===== src/rtl/dds_pkg.sv =====
// Shared FSM state type and default parameter values for the DDS address generator.
package dds_pkg;

  typedef enum logic [1:0] {
    ST_IDLE   = 2'd0,
    ST_ADDR   = 2'd1,
    ST_LATCH  = 2'd2,
    ST_STROBE = 2'd3
  } dds_state_e;

  localparam int unsigned DEF_ACC_W      = 32'd24;
  localparam int unsigned DEF_SAMPLE_DIV = 32'd1000;
  localparam int unsigned DEF_FTW_MIN    = 32'd1;

  function automatic int unsigned def_ftw(input int unsigned acc_w);
    return 32'd1 << (acc_w - 32'd8);
  endfunction

  // Narrow accumulators would give a fractional step; fall back to 1.
  function automatic int unsigned def_ftw_step(input int unsigned acc_w);
    if (acc_w < 32'd10) begin
      return 32'd1;
    end else begin
      return 32'd1 << (acc_w - 32'd10);
    end
  endfunction

  function automatic int unsigned def_ftw_max(input int unsigned acc_w);
    return 32'd1 << (acc_w - 32'd1);
  endfunction

endpackage


===== src/rtl/dds_addr_gen_btn_edge.sv =====
// Two-flop synchroniser plus rising-edge pulse for a debounced button level.
module btn_edge
  import dds_pkg::*;
(
  input  logic clk,
  input  logic rst_n,
  input  logic btn_i,
  output logic rise_o
);

  logic [1:0] sync_q;
  logic       hist_q;

  // Flops reset high so a button held through reset release never reads as a press.
  always_ff @(posedge clk or negedge rst_n) begin
    if (!rst_n) begin
      sync_q <= 2'b11;
      hist_q <= 1'b1;
    end else begin
      sync_q <= {sync_q[0], btn_i};
      hist_q <= sync_q[1];
    end
  end

  assign rise_o = sync_q[1] & ~hist_q;

endmodule


===== src/rtl/dds_addr_gen.sv =====
// Phase-accumulator DDS address generator: sample divider, four-step sample
// sequencer driving a parallel DAC, and button-controlled frequency tuning word.
module dds_addr_gen
  import dds_pkg::*;
#(
  parameter int unsigned ACC_W       = DEF_ACC_W,
  parameter int unsigned SAMPLE_DIV  = DEF_SAMPLE_DIV,
  parameter int unsigned DEFAULT_FTW = def_ftw(ACC_W),
  parameter int unsigned FTW_STEP    = def_ftw_step(ACC_W),
  parameter int unsigned FTW_MIN     = DEF_FTW_MIN,
  parameter int unsigned FTW_MAX     = def_ftw_max(ACC_W)
) (
  input  logic             clk,
  input  logic             rst_n,
  input  logic             en,
  input  logic             btn_up,
  input  logic             btn_down,
  output logic [7:0]       address,
  input  logic [7:0]       spo,
  output logic [7:0]       dac_data,
  output logic             dac_wr_n,
  output logic [ACC_W-1:0] ftw
);

  localparam int unsigned DIV_W = $clog2(SAMPLE_DIV);
  localparam int unsigned XW    = ACC_W + 32'd1;

  localparam logic [DIV_W-1:0] DIV_LAST = DIV_W'(SAMPLE_DIV - 32'd1);
  localparam logic [XW-1:0]    STEP_X   = XW'(FTW_STEP);
  localparam logic [XW-1:0]    MIN_X    = XW'(FTW_MIN);
  localparam logic [XW-1:0]    MAX_X    = XW'(FTW_MAX);
  localparam logic [ACC_W-1:0] RST_FTW  = ACC_W'(DEFAULT_FTW);

  dds_state_e       state_q, state_d;
  logic [DIV_W-1:0] div_q, div_d;
  logic [ACC_W-1:0] acc_q, acc_d;
  logic [7:0]       address_q, address_d;
  logic [7:0]       dac_data_q, dac_data_d;
  logic             dac_wr_n_q, dac_wr_n_d;
  logic [ACC_W-1:0] ftw_q, ftw_d;

  logic             tick_s;
  logic             acc_ld_s;
  logic             data_ld_s;
  logic             up_rise_s;
  logic             dn_rise_s;
  logic [ACC_W-1:0] acc_sum_s;
  logic [XW-1:0]    up_sum_s;
  logic [XW-1:0]    dn_diff_s;

  btn_edge u_up (
    .clk    (clk),
    .rst_n  (rst_n),
    .btn_i  (btn_up),
    .rise_o (up_rise_s)
  );

  btn_edge u_down (
    .clk    (clk),
    .rst_n  (rst_n),
    .btn_i  (btn_down),
    .rise_o (dn_rise_s)
  );

  // Divider parks at zero while disabled so the first tick lands SAMPLE_DIV cycles after enable.
  always_comb begin
    tick_s = en && (div_q == DIV_LAST);
    div_d  = div_q;
    if (!en || tick_s) begin
      div_d = '0;
    end else begin
      div_d = div_q + DIV_W'(1);
    end
  end

  // Sequencer state register.
  always_ff @(posedge clk or negedge rst_n) begin
    if (!rst_n) begin
      state_q <= ST_IDLE;
    end else begin
      state_q <= state_d;
    end
  end

  // Next state: only IDLE waits for a tick; a started sample always runs to STROBE.
  always_comb begin
    state_d = ST_IDLE;
    case (state_q)
      ST_IDLE:   state_d = tick_s ? ST_ADDR : ST_IDLE;
      ST_ADDR:   state_d = ST_LATCH;
      ST_LATCH:  state_d = ST_STROBE;
      ST_STROBE: state_d = ST_IDLE;
      default:   state_d = ST_IDLE;
    endcase
  end

  // Sequencer load enables.
  always_comb begin
    acc_ld_s  = 1'b0;
    data_ld_s = 1'b0;
    case (state_q)
      ST_IDLE:   acc_ld_s  = tick_s;
      ST_ADDR:   data_ld_s = 1'b1;
      ST_LATCH:  data_ld_s = 1'b0;
      ST_STROBE: data_ld_s = 1'b0;
      default: begin
        acc_ld_s  = 1'b0;
        data_ld_s = 1'b0;
      end
    endcase
  end

  // Datapath next values; tuning-word math is one bit wider so clamps see true overflow.
  always_comb begin
    acc_sum_s  = acc_q + ftw_q;
    up_sum_s   = {1'b0, ftw_q} + STEP_X;
    dn_diff_s  = {1'b0, ftw_q} - STEP_X;
    acc_d      = acc_q;
    address_d  = address_q;
    dac_data_d = dac_data_q;
    ftw_d      = ftw_q;
    dac_wr_n_d = (state_d != ST_STROBE);
    if (acc_ld_s) begin
      acc_d     = acc_sum_s;
      address_d = acc_sum_s[ACC_W-1 -: 8];
    end else begin
      acc_d     = acc_q;
      address_d = address_q;
    end
    if (data_ld_s) begin
      dac_data_d = spo;
    end else begin
      dac_data_d = dac_data_q;
    end
    if (up_rise_s && !dn_rise_s) begin
      ftw_d = (up_sum_s > MAX_X) ? MAX_X[ACC_W-1:0] : up_sum_s[ACC_W-1:0];
    end else if (dn_rise_s && !up_rise_s) begin
      ftw_d = (dn_diff_s[ACC_W] || (dn_diff_s < MIN_X)) ? MIN_X[ACC_W-1:0] : dn_diff_s[ACC_W-1:0];
    end else begin
      ftw_d = ftw_q;
    end
  end

  // Datapath registers; reset also cancels any strobe of a sample in flight.
  always_ff @(posedge clk or negedge rst_n) begin
    if (!rst_n) begin
      div_q      <= '0;
      acc_q      <= '0;
      address_q  <= 8'h00;
      dac_data_q <= 8'h00;
      dac_wr_n_q <= 1'b1;
      ftw_q      <= RST_FTW;
    end else begin
      div_q      <= div_d;
      acc_q      <= acc_d;
      address_q  <= address_d;
      dac_data_q <= dac_data_d;
      dac_wr_n_q <= dac_wr_n_d;
      ftw_q      <= ftw_d;
    end
  end

  assign address  = address_q;
  assign dac_data = dac_data_q;
  assign dac_wr_n = dac_wr_n_q;
  assign ftw      = ftw_q;

endmodule


===== config.mk =====
export PLATFORM = asap7
export DESIGN_NAME = dds_addr_gen
export DESIGN_NICKNAME = d
export VERILOG_FILES = /design/src/rtl/dds_pkg.sv /design/src/rtl/dds_addr_gen_btn_edge.sv /design/src/rtl/dds_addr_gen.sv
export SDC_FILE = /design/constraint.sdc
export NUM_CORES = 1
export LEC_CHECK = 0
export BUFFER_PORTS_ARGS = -buffer_cell BUFx2_ASAP7_75t_R
export CAP_MARGIN = 10
export CORE_UTILIZATION = 40
export CORNER = TC
export CTS_BUF_LIST = BUFx4_ASAP7_75t_R BUFx8_ASAP7_75t_R BUFx16f_ASAP7_75t_R
export DETAILED_ROUTE_END_ITERATION = 12
export PLACE_DENSITY = 0.61
export SLEW_MARGIN = 15
export SYNTH_ARGS = -nofsm -noshare
export SYNTH_HDL_FRONTEND = slang
export SYNTH_SLANG_ARGS = --single-unit

===== constraint.sdc =====
# times in ps, capacitances in fF
create_clock -name clk -period 575 [get_ports clk]
set_clock_uncertainty 10 [all_clocks]
set_input_delay 115 -clock clk [delete_from_list [all_inputs] [get_ports clk]]
set_output_delay 115 -clock clk [all_outputs]
set_load 2 [all_outputs]

==> impl_metrics.csv, run 1 <==
group,metric,value,unit
worst_setup_path,cpPeakStageDelay,106,ps
status,status,"finished, final reports clean",
logic_synthesis,synth_warnings,1,
power_and_ir_drop,combPwrFrac,0.404,
sta,rsz0062_at_grt,"false",
worst_setup_path,cp-start-kind,"flip-flop",
sta,drv_slew,0,
power_and_ir_drop,p_clk_frac,0.219,
clocking,worstSkewPairLatency,64,ps
logic_synthesis,avgSynthCellArea,0.142,um2
worst_hold_path,hold_start,"u_up.sync_q[0]$_DFF_PN1_",
worst_hold_path,whs_endpoint,"u_up.sync_q[1]$_DFF_PN1_",
clocking,cts_buffers,9,
sta,worst_pin_slew,225,ps
floorplan,die_area,191,um2
clocking,cts_tree,"done",
place,numPortBuffers,40,
layout,layout-drive-gt1-share,0.324,
floorplan,fp.coreArea,137,um2
clocking,root_buffer,"BUFx4",
power_and_ir_drop,power.share.switching,0.404,
power_and_ir_drop,leakage,41.9,nW
worst_setup_path,r2r_start,"ftw[14]$_DFFE_PN0P_",
clocking,htree_levels,3,
logic_synthesis,synth_comb_area_leader,"simple AND/OR/NAND/NOR gates",
logic_synthesis,syn_inst,392,
worst_setup_path,worstPathArrival,443,ps
worst_setup_path,cp_common_cell,"OR3x1",
worst_setup_path,r2r-end,"ftw[19]$_DFFE_PN0P_",
logic_synthesis,syn_area,55.8,um2
clocking,cts_resized,0,
worst_setup_path,reg2regPathDepth,7,
grt,track_usage,0.0660,
route,drc,0,
layout,fin_util,0.459,
floorplan,rows,43,
place,dp_hpwl,714,um
worst_setup_path,crit_buf_inv,0,
worst_setup_path,required,623,ps
sta,min_period_over_period,0.687,
power_and_ir_drop,seqPwrFrac,0.376,
logic_synthesis,synthSimpleGateAreaFrac,0.194,
layout,fillCellCount,698,
floorplan,die_w,13.8,um
logic_synthesis,ys_seq_elements,62,
power_and_ir_drop,intPower,235,uW
logic_synthesis,synth_cell_types,37,
power_and_ir_drop,p_sw,159,uW
clocking,cts_setup_buffers,0,
logic_synthesis,synth_adder_area_share,0.0141,
route,totalWireLength,989,um
route,vias_per_cell,6.49,
logic_synthesis,synth-main-ff-cell,"DFFASRHQNx1",
worst_setup_path,crit_path_cell_trace,"OR3x1 -> OR5x1 -> OR3x1 -> OA21x2 -> AO32x1 -> AND3x1 -> AO21x1",
worst_setup_path,critical_path.max_fanout,14,
grt,gr-total-overflow,0,
worst_hold_path,hp-class,"flip-flop to flip-flop",
worst_hold_path,holdPathStages,1,
clocking,max-clock-path-buffers,2,
logic_synthesis,synth_seq_area_share,0.422,
place,dpl-instance-area,61.2,um2
worst_setup_path,r2r_slack,180,ps
sta,setup_violations,0,
clocking,clk_pin_slew,23,ps
layout,layout.cells.non_filler,567,
floorplan,ios,54,
route,avgRoutedWirePerCell,1.74,um
logic_synthesis,synth-xor-area-share,0.110,
worst_setup_path,critPathKind,"flip-flop to flip-flop",
place,pre_cts_slack,166,ps
place,dpl.cell_count,551,
layout,stdcell_area,62.7,um2
flow_run,drv_cap,0,
power_and_ir_drop,ir_worst_vdd,0.00161,V
clocking,ctsHoldBuffers,0,
clocking,clkSinkCount,62,
grt,grt_pass1_vias,3487,
route,drt_iter0_markers,79,
grt,grt_pass1_wl,1630,um
logic_synthesis,synth-compound-area-share,0.165,
sta,hold-worst-slack,36.8,ps
sta,hold_violations,0,
power_and_ir_drop,total_power,394,uW
sta,relSlewSlack,0.298,
route,firstDrtPassIters,4,
power_and_ir_drop,pwr_density_cell,6280,nW/um2
logic_synthesis,async_reset_ff_frac,1.00,
layout,final_nets,489,
floorplan,die_height,13.8,um
layout,area_growth,12.5,%
sta,tns,0,ps
sta,fmax,2.53,GHz
route,ant_nets,0,
sta,fin_crit,395,ps
floorplan,start_util,0.408,
layout,diodes,0,
sta,setup_ws,180,ps
route,vias,3679,
worst_setup_path,slowest_stage,"DFFASRHQNx1",
place,gp_congestion,0.514,
worst_setup_path,cp_top_family,"simple AND/OR/NAND/NOR gates",
worst_setup_path,end_kind,"flip-flop",
grt,grt_max_degree,49,
-- power by group through the flow --
stage	Clock, mW	Combinational [mW]	Sequential, mW
finish	0.0865	0.159	0.148
detailed placement	0	0.160	0.151
floorplan	0	0.169	0.125
global placement	0	0.159	0.150
CTS	0.0887	0.160	0.148
global route	0.0935	0.168	0.150
-- routing by layer --
metal | track usage | wire [um] | share of wire
M4 | 0.0237 | 78 | 0.079
M5 | 0.0271 | 31 | 0.031
M3 | 0.126 | 467 | 0.47
M7 | 0 | 0 | 0
M6 | 0 | 0 | 0
M2 | 0.148 | 412 | 0.42
-- worst max-delay path by stage --
stage | startpoint | to | slack [ps] | cells past startpoint
floorplan | div_q[0]$_DFF_PN0_ | acc_q[7]$_DFFE_PN0P_ | 211 | 8
global placement | en | acc_q[7]$_DFFE_PN0P_ | 171 | 8
detailed placement | en | acc_q[7]$_DFFE_PN0P_ | 166 | 8
CTS | div_q[0]$_DFF_PN0_ | acc_q[10]$_DFFE_PN0P_ | 182 | 6
global route | ftw[14]$_DFFE_PN0P_ | ftw[19]$_DFFE_PN0P_ | 171 | 7
finish | ftw[14]$_DFFE_PN0P_ | ftw[19]$_DFFE_PN0P_ | 180 | 7
-- layout make-up --
cell class | count | area (um2) | share of cell area
flip-flops and latches | 62 | 23.5 | 0.375
multi-input cells | 242 | 27.0 | 0.430
repair buffers | 41 | 3.00 | 0.0479
inverters | 45 | 1.97 | 0.0314
clock buffers | 9 | 0.919 | 0.0146
tie cells | 75 | 3.28 | 0.0523
clock inverters | 7 | 0.598 | 0.00953
well taps | 86 | 2.51 | 0.0400
-- cells in the final DEF (no fill, tap or decap), drive strengths merged, types with 14 or more instances in the layout --
master	instances
OR2	15
OR3	22
AND3	23
NOR2	18
INV	52
AO21	23
AND2	14
BUF	50
DFFASRHQN	62
TIEHI	62
XNOR2	25
-- worst register-to-register path, stage by stage (launching register included) --
cell and delay [ps]:
DFFASRHQNx1 106, OR3x1 54, OR5x1 54, OR3x1 41
OA21x2 45, AO32x1 41, AND3x1 18, AO21x1 22
-- sequential cells by signal, indices dropped and copies added (netlist names) --
register       flops
div_q             10
u_up.hist_q        1
u_down.sync_q      2
acc_q             24
u_up.sync_q        2
dac_wr_n           1
ftw               11
state_q            2
dac_data           8
u_down.hist_q      1
-- Yosys cell counts, types with 4 or more instances --
library cell	n	share of area
MAJx2	6	0.014
DFFASRHQNx1	62	0.42
AO21x1	23	0.036
OA21x2	11	0.020
NOR2x1	18	0.028
AND3x1	23	0.036
XOR2x2	13	0.037
AND2x2	14	0.022
AOI21x1	5	0.010
XNOR2x2	22	0.063
NAND2x1	12	0.019
OR2x2	15	0.024
BUFx2	36	0.047
OAI21x1	11	0.023
AO32x1	4	0.0084
OR4x1	9	0.016
OR3x1	19	0.030
OA211x2	7	0.015
INVx1	45	0.035
OA31x2	5	0.020
-- cell families after synthesis --
group,Yosys count
xor gates and xnor gates,38
and+or+nand+nor,120
adders and majority gates,6
buffers and inverters,86
other,2
DFF,62
AOI/OAI and AO/OA,78
Note: power is estimated with default switching activity, not from simulation.
==> run 2, diff against run 1 <==
- PLACE_DENSITY: 0.61 -> 0.63
- clock period: 575 -> 330 ps (I/O delays scaled with it)
==> run 2 against run 1 <==
  * The run now ends with setup timing unresolved
  * Sequential share of layout area decreased by 3.7 points
  * Hold slack got worse by 27 ps
  * Setup slack got worse by 190 ps
  * Register-to-register slack got worse by 190 ps
  * Flip-flop and latch count unchanged
  * Non-clock buffer count increased by 68
  * Combinational power increased by 140%
  * Core utilization increased by 5.0 points
  * First-iteration DRC count increased by 6.3%
==> impl_metrics.csv, run 2 (synthesized netlist as in run 1, its figures left out) <==
group,metric,value,unit
status,status,"finished, violations left",
status,failed_checks,"setup timing",
layout,largest_reg_flops,24,
worst_setup_path,end_kind,"flip-flop",
route,avgRoutedWirePerCell,1.62,um
sta,worst_pin_slew,156,ps
clocking,cts_buffers,9,
layout,top_register,"acc_q",
grt,gr-total-overflow,0,
sta,hold_violations,0,
clocking,root_buffer,"BUFx4",
sta,relSlewSlack,0.513,
floorplan,die_area,191,um2
clocking,clkSinkCount,62,
sta,fmax,2.95,GHz
power_and_ir_drop,ir_worst_vdd,0.00255,V
route,wl_m2,417,um
floorplan,ios,54,
sta,setup_ws,-8.72,ps
sta,rsz0062_at_grt,"true",
route,totalWireLength,1030,um
worst_setup_path,crit_path_cell_trace,"OR3x2 -> OR4x1 -> OR4x1 -> OR3x1 -> OR4x1 -> XOR2x2",
route,route.m3.wl,509,um
worst_setup_path,crit_buf_inv,0,
place,dp_hpwl,774,um
layout,area_growth,24.8,%
place,pre_cts_slack,-14.8,ps
route,firstDrtPassIters,3,
flow_run,drv_cap,0,
sta,setup_violations,11,
clocking,clk_pin_slew,21,ps
sta,min_period_over_period,1.03,
route,vias_per_cell,6.13,
grt,track_usage,0.0673,
clocking,worstSkewPairLatency,63,ps
layout,final_nets,558,
place,gp_congestion,0.513,
worst_setup_path,cp_common_cell,"OR4x1",
floorplan,start_util,0.408,
power_and_ir_drop,total_power,768,uW
layout,layout-drive-gt1-share,0.413,
sta,fin_crit,339,ps
worst_setup_path,cp_top_family,"simple AND/OR/NAND/NOR gates",
worst_setup_path,critical_path.max_fanout,5,
floorplan,die_height,13.8,um
sta,hold-worst-slack,9.65,ps
worst_hold_path,hp-class,"input port to flip-flop",
route,drt_iter0_markers,84,
worst_setup_path,cpPeakStageDelay,64,ps
floorplan,die_w,13.8,um
worst_setup_path,slowest_stage,"DFFASRHQNx1",
grt,grt_pass1_wl,1660,um
grt,grt_max_degree,31,
worst_setup_path,required,366,ps
route,m4_wirelength,72,um
place,numPortBuffers,40,
power_and_ir_drop,leakage,54.2,nW
route,vias,3898,
layout,diodes,0,
floorplan,fp.coreArea,137,um2
clocking,htree_levels,3,
worst_setup_path,cp-start-kind,"flip-flop",
grt,grt_pass1_vias,3563,
route,drc,0,
worst_setup_path,critPathKind,"flip-flop to flip-flop",
clocking,max-clock-path-buffers,2,
layout,layout_common_cells,"62 x DFFASRHQNx1, 62 x TIEHIx1, 59 x BUFx3",
sta,drv_slew,0,
worst_setup_path,worstPathArrival,375,ps
floorplan,rows,43,
clocking,cts_tree,"done",
route,ant_nets,0,
power_and_ir_drop,pwr_density_cell,11000,nW/um2
## run 2: cell count changes in the layout (fill, tap and decap cells not counted), moves of 2 or more
cell,before,now
INVx3,3,0
BUFx2,40,42
BUFx8,0,3
INVx5,2,0
BUFx3,1,59
BUFx6f,0,8
## run 2: report_power, final
part / switching, mW / internal [mW]
sequential: 0.0212 / 0.198
clock: 0.0864 / 0.0847
combinational: 0.178 / 0.199
total: 0.285 / 0.482
## run 2: area by class of cell
| type | count | area (um2) |
|---|---|---|
| clock buffers | 12 | 1.44 |
| clock inverters | 4 | 0.350 |
| fillers | 728 | 67.1 |
| inverters | 45 | 1.97 |
| multi-input cells | 243 | 27.1 |
| flip-flops and latches | 62 | 23.5 |
| well taps | 86 | 2.51 |
| tie cells | 75 | 3.28 |
| repair buffers | 109 | 9.39 |
## run 2: worst paths after layout
| kind | start | end | slack, ps | cells past startpoint |
|---|---|---|---|---|
| min | btn_up | u_up.sync_q[0]$_DFF_PN1_ | 10 | 2 |
| max reg2reg | div_q[2]$_DFF_PN0_ | acc_q[11]$_DFFE_PN0P_ | -9 | 6 |
| min in group asynchronous | rst_n | acc_q[22]$_DFFE_PN0P_ | 16 | 1 |
| max in group asynchronous | rst_n | ftw[14]$_DFFE_PN0P_ | 197 | 2 |
| max | div_q[2]$_DFF_PN0_ | acc_q[11]$_DFFE_PN0P_ | -9 | 6 |
| min reg2reg | u_down.sync_q[0]$_DFF_PN1_ | u_down.sync_q[1]$_DFF_PN1_ | 37 | 1 |
## run 2: metrics by stage
stage | instances | setup TNS, ps | util | cell area [um2]
2_1_floorplan | 465 | -172 | - | 59.1
3_3_place_gp | 608 | -19.7 | 0.486 | 66.4
3_5_place_dp | 608 | -44.1 | 0.486 | 66.4
4_1_cts | 631 | -52.2 | 0.504 | 68.9
5_1_grt | 636 | -157 | 0.509 | 69.6
6_report | 636 | -43.4 | 0.509 | 69.6
## run 2: routing by layer
layer | vias up | GRT usage | share of wire
M5 | 0 | 0.0273 | 0.033
M2 | 2183 | 0.148 | 0.40
M4 | 38 | 0.0243 | 0.070
M7 | - | 0 | 0
M1 | 1520 | - | -
M3 | 157 | 0.131 | 0.49
M6 | 0 | 0 | 0
## run 2: timing repair
item / in CTS / in global routing
gates resized for setup: 2 / 6
hold buffers: 2 / 0
pin swaps: 12 / 17
gates cloned: 0 / 1
hold endpoints to repair: 2 / 0
endpoints found under the setup margin: 15 / 20
setup buffers: 5 / 4
==> run 3, diff against run 2 <==
--- a/constraint.sdc
+++ b/constraint.sdc
@@ -5,2 +5,2 @@
 set_output_delay 66 -clock clk [all_outputs]
-set_load 2 [all_outputs]
+set_load 10 [all_outputs]
==> run 3 against run 2 <==
  * Highest routed layer unchanged
  * Global-route usage rose by 0.24 points
  * Largest cell class unchanged
  * Non-clock buffer count grew 7
  * The run still ends with setup timing unresolved
  * Total power is 7.5% higher
  * Sequential share of layout area down 0.31 points
  * Critical path type unchanged
  * Clock power down 7%
==> impl_metrics.csv, run 3 (synthesized netlist as in run 1, its figures left out) <==
group,metric,value,unit
status,status,"finished, violations left",
status,failed_checks,"setup timing",
grt,grt_max_degree,32,
sta,relSlewSlack,0.498,
layout,fillCellCount,746,
sta,fin_crit,337,ps
route,drt_iter0_markers,99,
place,numPortBuffers,40,
sta,setup_violations,10,
layout,diodes,0,
grt,track_usage,0.0697,
sta,fmax,2.97,GHz
worst_setup_path,cp_common_cell,"XNOR2x2",
worst_setup_path,slowest_stage,"DFFASRHQNx1",
place,gp_congestion,0.541,
worst_hold_path,hp-class,"input port to flip-flop",
route,ant_nets,0,
worst_setup_path,worstPathArrival,374,ps
layout,final_nets,565,
clocking,cts_buffers,9,
power_and_ir_drop,total_power,825,uW
grt,grt_pass1_wl,1740,um
clocking,htree_levels,3,
floorplan,die_w,13.8,um
route,totalWireLength,1050,um
clocking,worstSkewPairLatency,64,ps
grt,use_m3,0.141,
worst_setup_path,critical_path.max_fanout,6,
sta,drv_slew,0,
worst_setup_path,critPathKind,"flip-flop to flip-flop",
sta,rsz0062_at_grt,"true",
floorplan,die_area,191,um2
grt,grt_pass1_vias,3745,
sta,hold_violations,0,
sta,tns,-43.4,ps
worst_setup_path,crit_buf_inv,2,
grt,grt_util_m2,0.149,
layout,area_growth,25.9,%
floorplan,die_height,13.8,um
route,vias,3975,
layout,largest_reg_flops,24,
clocking,root_buffer,"BUFx4",
clocking,cts_tree,"done",
clocking,clk_pin_slew,24,ps
flow_run,drv_cap,0,
worst_setup_path,end_kind,"flip-flop",
floorplan,ios,54,
worst_setup_path,cpPeakStageDelay,78,ps
route,vias_per_cell,6.18,
clocking,clkSinkCount,62,
clocking,max-clock-path-buffers,2,
power_and_ir_drop,leakage,55.2,nW
worst_setup_path,cp_top_family,"XOR/XNOR gates",
route,drc,0,
sta,min_period_over_period,1.02,
worst_setup_path,cp-start-kind,"flip-flop",
power_and_ir_drop,pwr_density_cell,11700,nW/um2
grt,m4_usage,0.0266,
worst_setup_path,required,367,ps
floorplan,start_util,0.408,
layout,layout-drive-gt1-share,0.418,
floorplan,rows,43,
route,avgRoutedWirePerCell,1.63,um
sta,worst_pin_slew,161,ps
power_and_ir_drop,ir_worst_vdd,0.00333,V
layout,layout_commonest_cell,"BUFx3",
sta,setup_ws,-7.24,ps
floorplan,fp.coreArea,137,um2
place,pre_cts_slack,-8.49,ps
route,firstDrtPassIters,4,
worst_setup_path,crit_path_cell_trace,"BUFx3 -> XNOR2x2 -> OR2x2 -> OA31x2 -> BUFx6f -> OA22x2 -> XNOR2x2 -> NOR2x1 -> XNOR2x2",
layout,top_register,"acc_q",
place,dp_hpwl,798,um
grt,top_usage_layer,"M2",
layout,layout_common_cells,"67 x BUFx3, 62 x DFFASRHQNx1, 62 x TIEHIx1",
grt,gr-total-overflow,0,
-- run 3: changes by cell type in the layout (fill, tap and decap cells not counted), moves of 2 or more --
| cell | delta |
|---|---|
| INVx5 | +3 |
| BUFx3 | +8 |
| BUFx2 | -2 |
| BUFx8 | -3 |
-- run 3: metal layers --
metal / routed length, um / up-vias / share of wire
M1: - / 1534 / -
M6: 0 / 0 / 0
M4: 90 / 39 / 0.086
M7: 0 / - / 0
M3: 529 / 186 / 0.50
M2: 402 / 2216 / 0.38
M5: 27 / 0 / 0.026
-- run 3: repair_timing --
action	in CTS	in global routing
cloned	0	1
pin swaps	16	16
setup buffers	8	8
endpoints found under the hold margin	2	0
hold buffers	2	0
setup endpoints to repair	14	24
resized for setup	2	6
-- run 3: cell type report --
type | instances | area [um2] | area share
clock buffers | 9 | 0.919 | 0.0131
well taps | 86 | 2.51 | 0.0357
tie cells | 75 | 3.28 | 0.0467
clock inverters | 7 | 0.904 | 0.0129
flip-flops and latches | 62 | 23.5 | 0.335
multi-input cells | 243 | 27.1 | 0.386
inverters | 45 | 1.97 | 0.0280
repair buffers | 116 | 10.1 | 0.143
-- run 3: worst reg2reg max path, delay by kind of cell, from the launching register on --
family	cells	stage delay, ps
xor gates and xnor gates	3	94
DFF	1	78
AOI/OAI and AO/OA	2	54
buffers and inverters	2	49
and+or+nand+nor	2	36
-- run 3: per-stage QoR --
stage	util	instances	hold slack, ps	instance area, um2
6_report	0.514	643	7.64	70.2
3_3_place_gp	0.486	608	37.4	66.4
4_1_cts	0.507	634	5.32	69.2
2_1_floorplan	-	465	29.3	59.1
5_1_grt	0.514	643	2.81	70.2
3_5_place_dp	0.486	608	38.0	66.4
-- run 3: final timing paths --
kind	depth (start not counted)	slack, ps	start	endpoint
worst max-delay path	9	-7	ftw[14]$_DFFE_PN0P_	acc_q[20]$_DFFE_PN0P_
worst min-delay path	2	8	btn_down	u_down.sync_q[0]$_DFF_PN1_
worst max register to register	9	-7	ftw[14]$_DFFE_PN0P_	acc_q[20]$_DFFE_PN0P_
worst min register to register	1	36	u_up.sync_q[0]$_DFF_PN1_	u_up.sync_q[1]$_DFF_PN1_
max in group asynchronous	2	202	rst_n	dac_data[6]$_DFFE_PN0P_
min in group asynchronous	1	12	rst_n	acc_q[22]$_DFFE_PN0P_
-- run 3: power by group --
| part | switching, mW | total, mW | internal [mW] |
|---|---|---|---|
| clock network | 0.0975 | 0.159 | 0.0616 |
| registers | 0.0242 | 0.222 | 0.198 |
| logic | 0.238 | 0.443 | 0.205 |
| total | 0.360 | 0.825 | 0.465 |
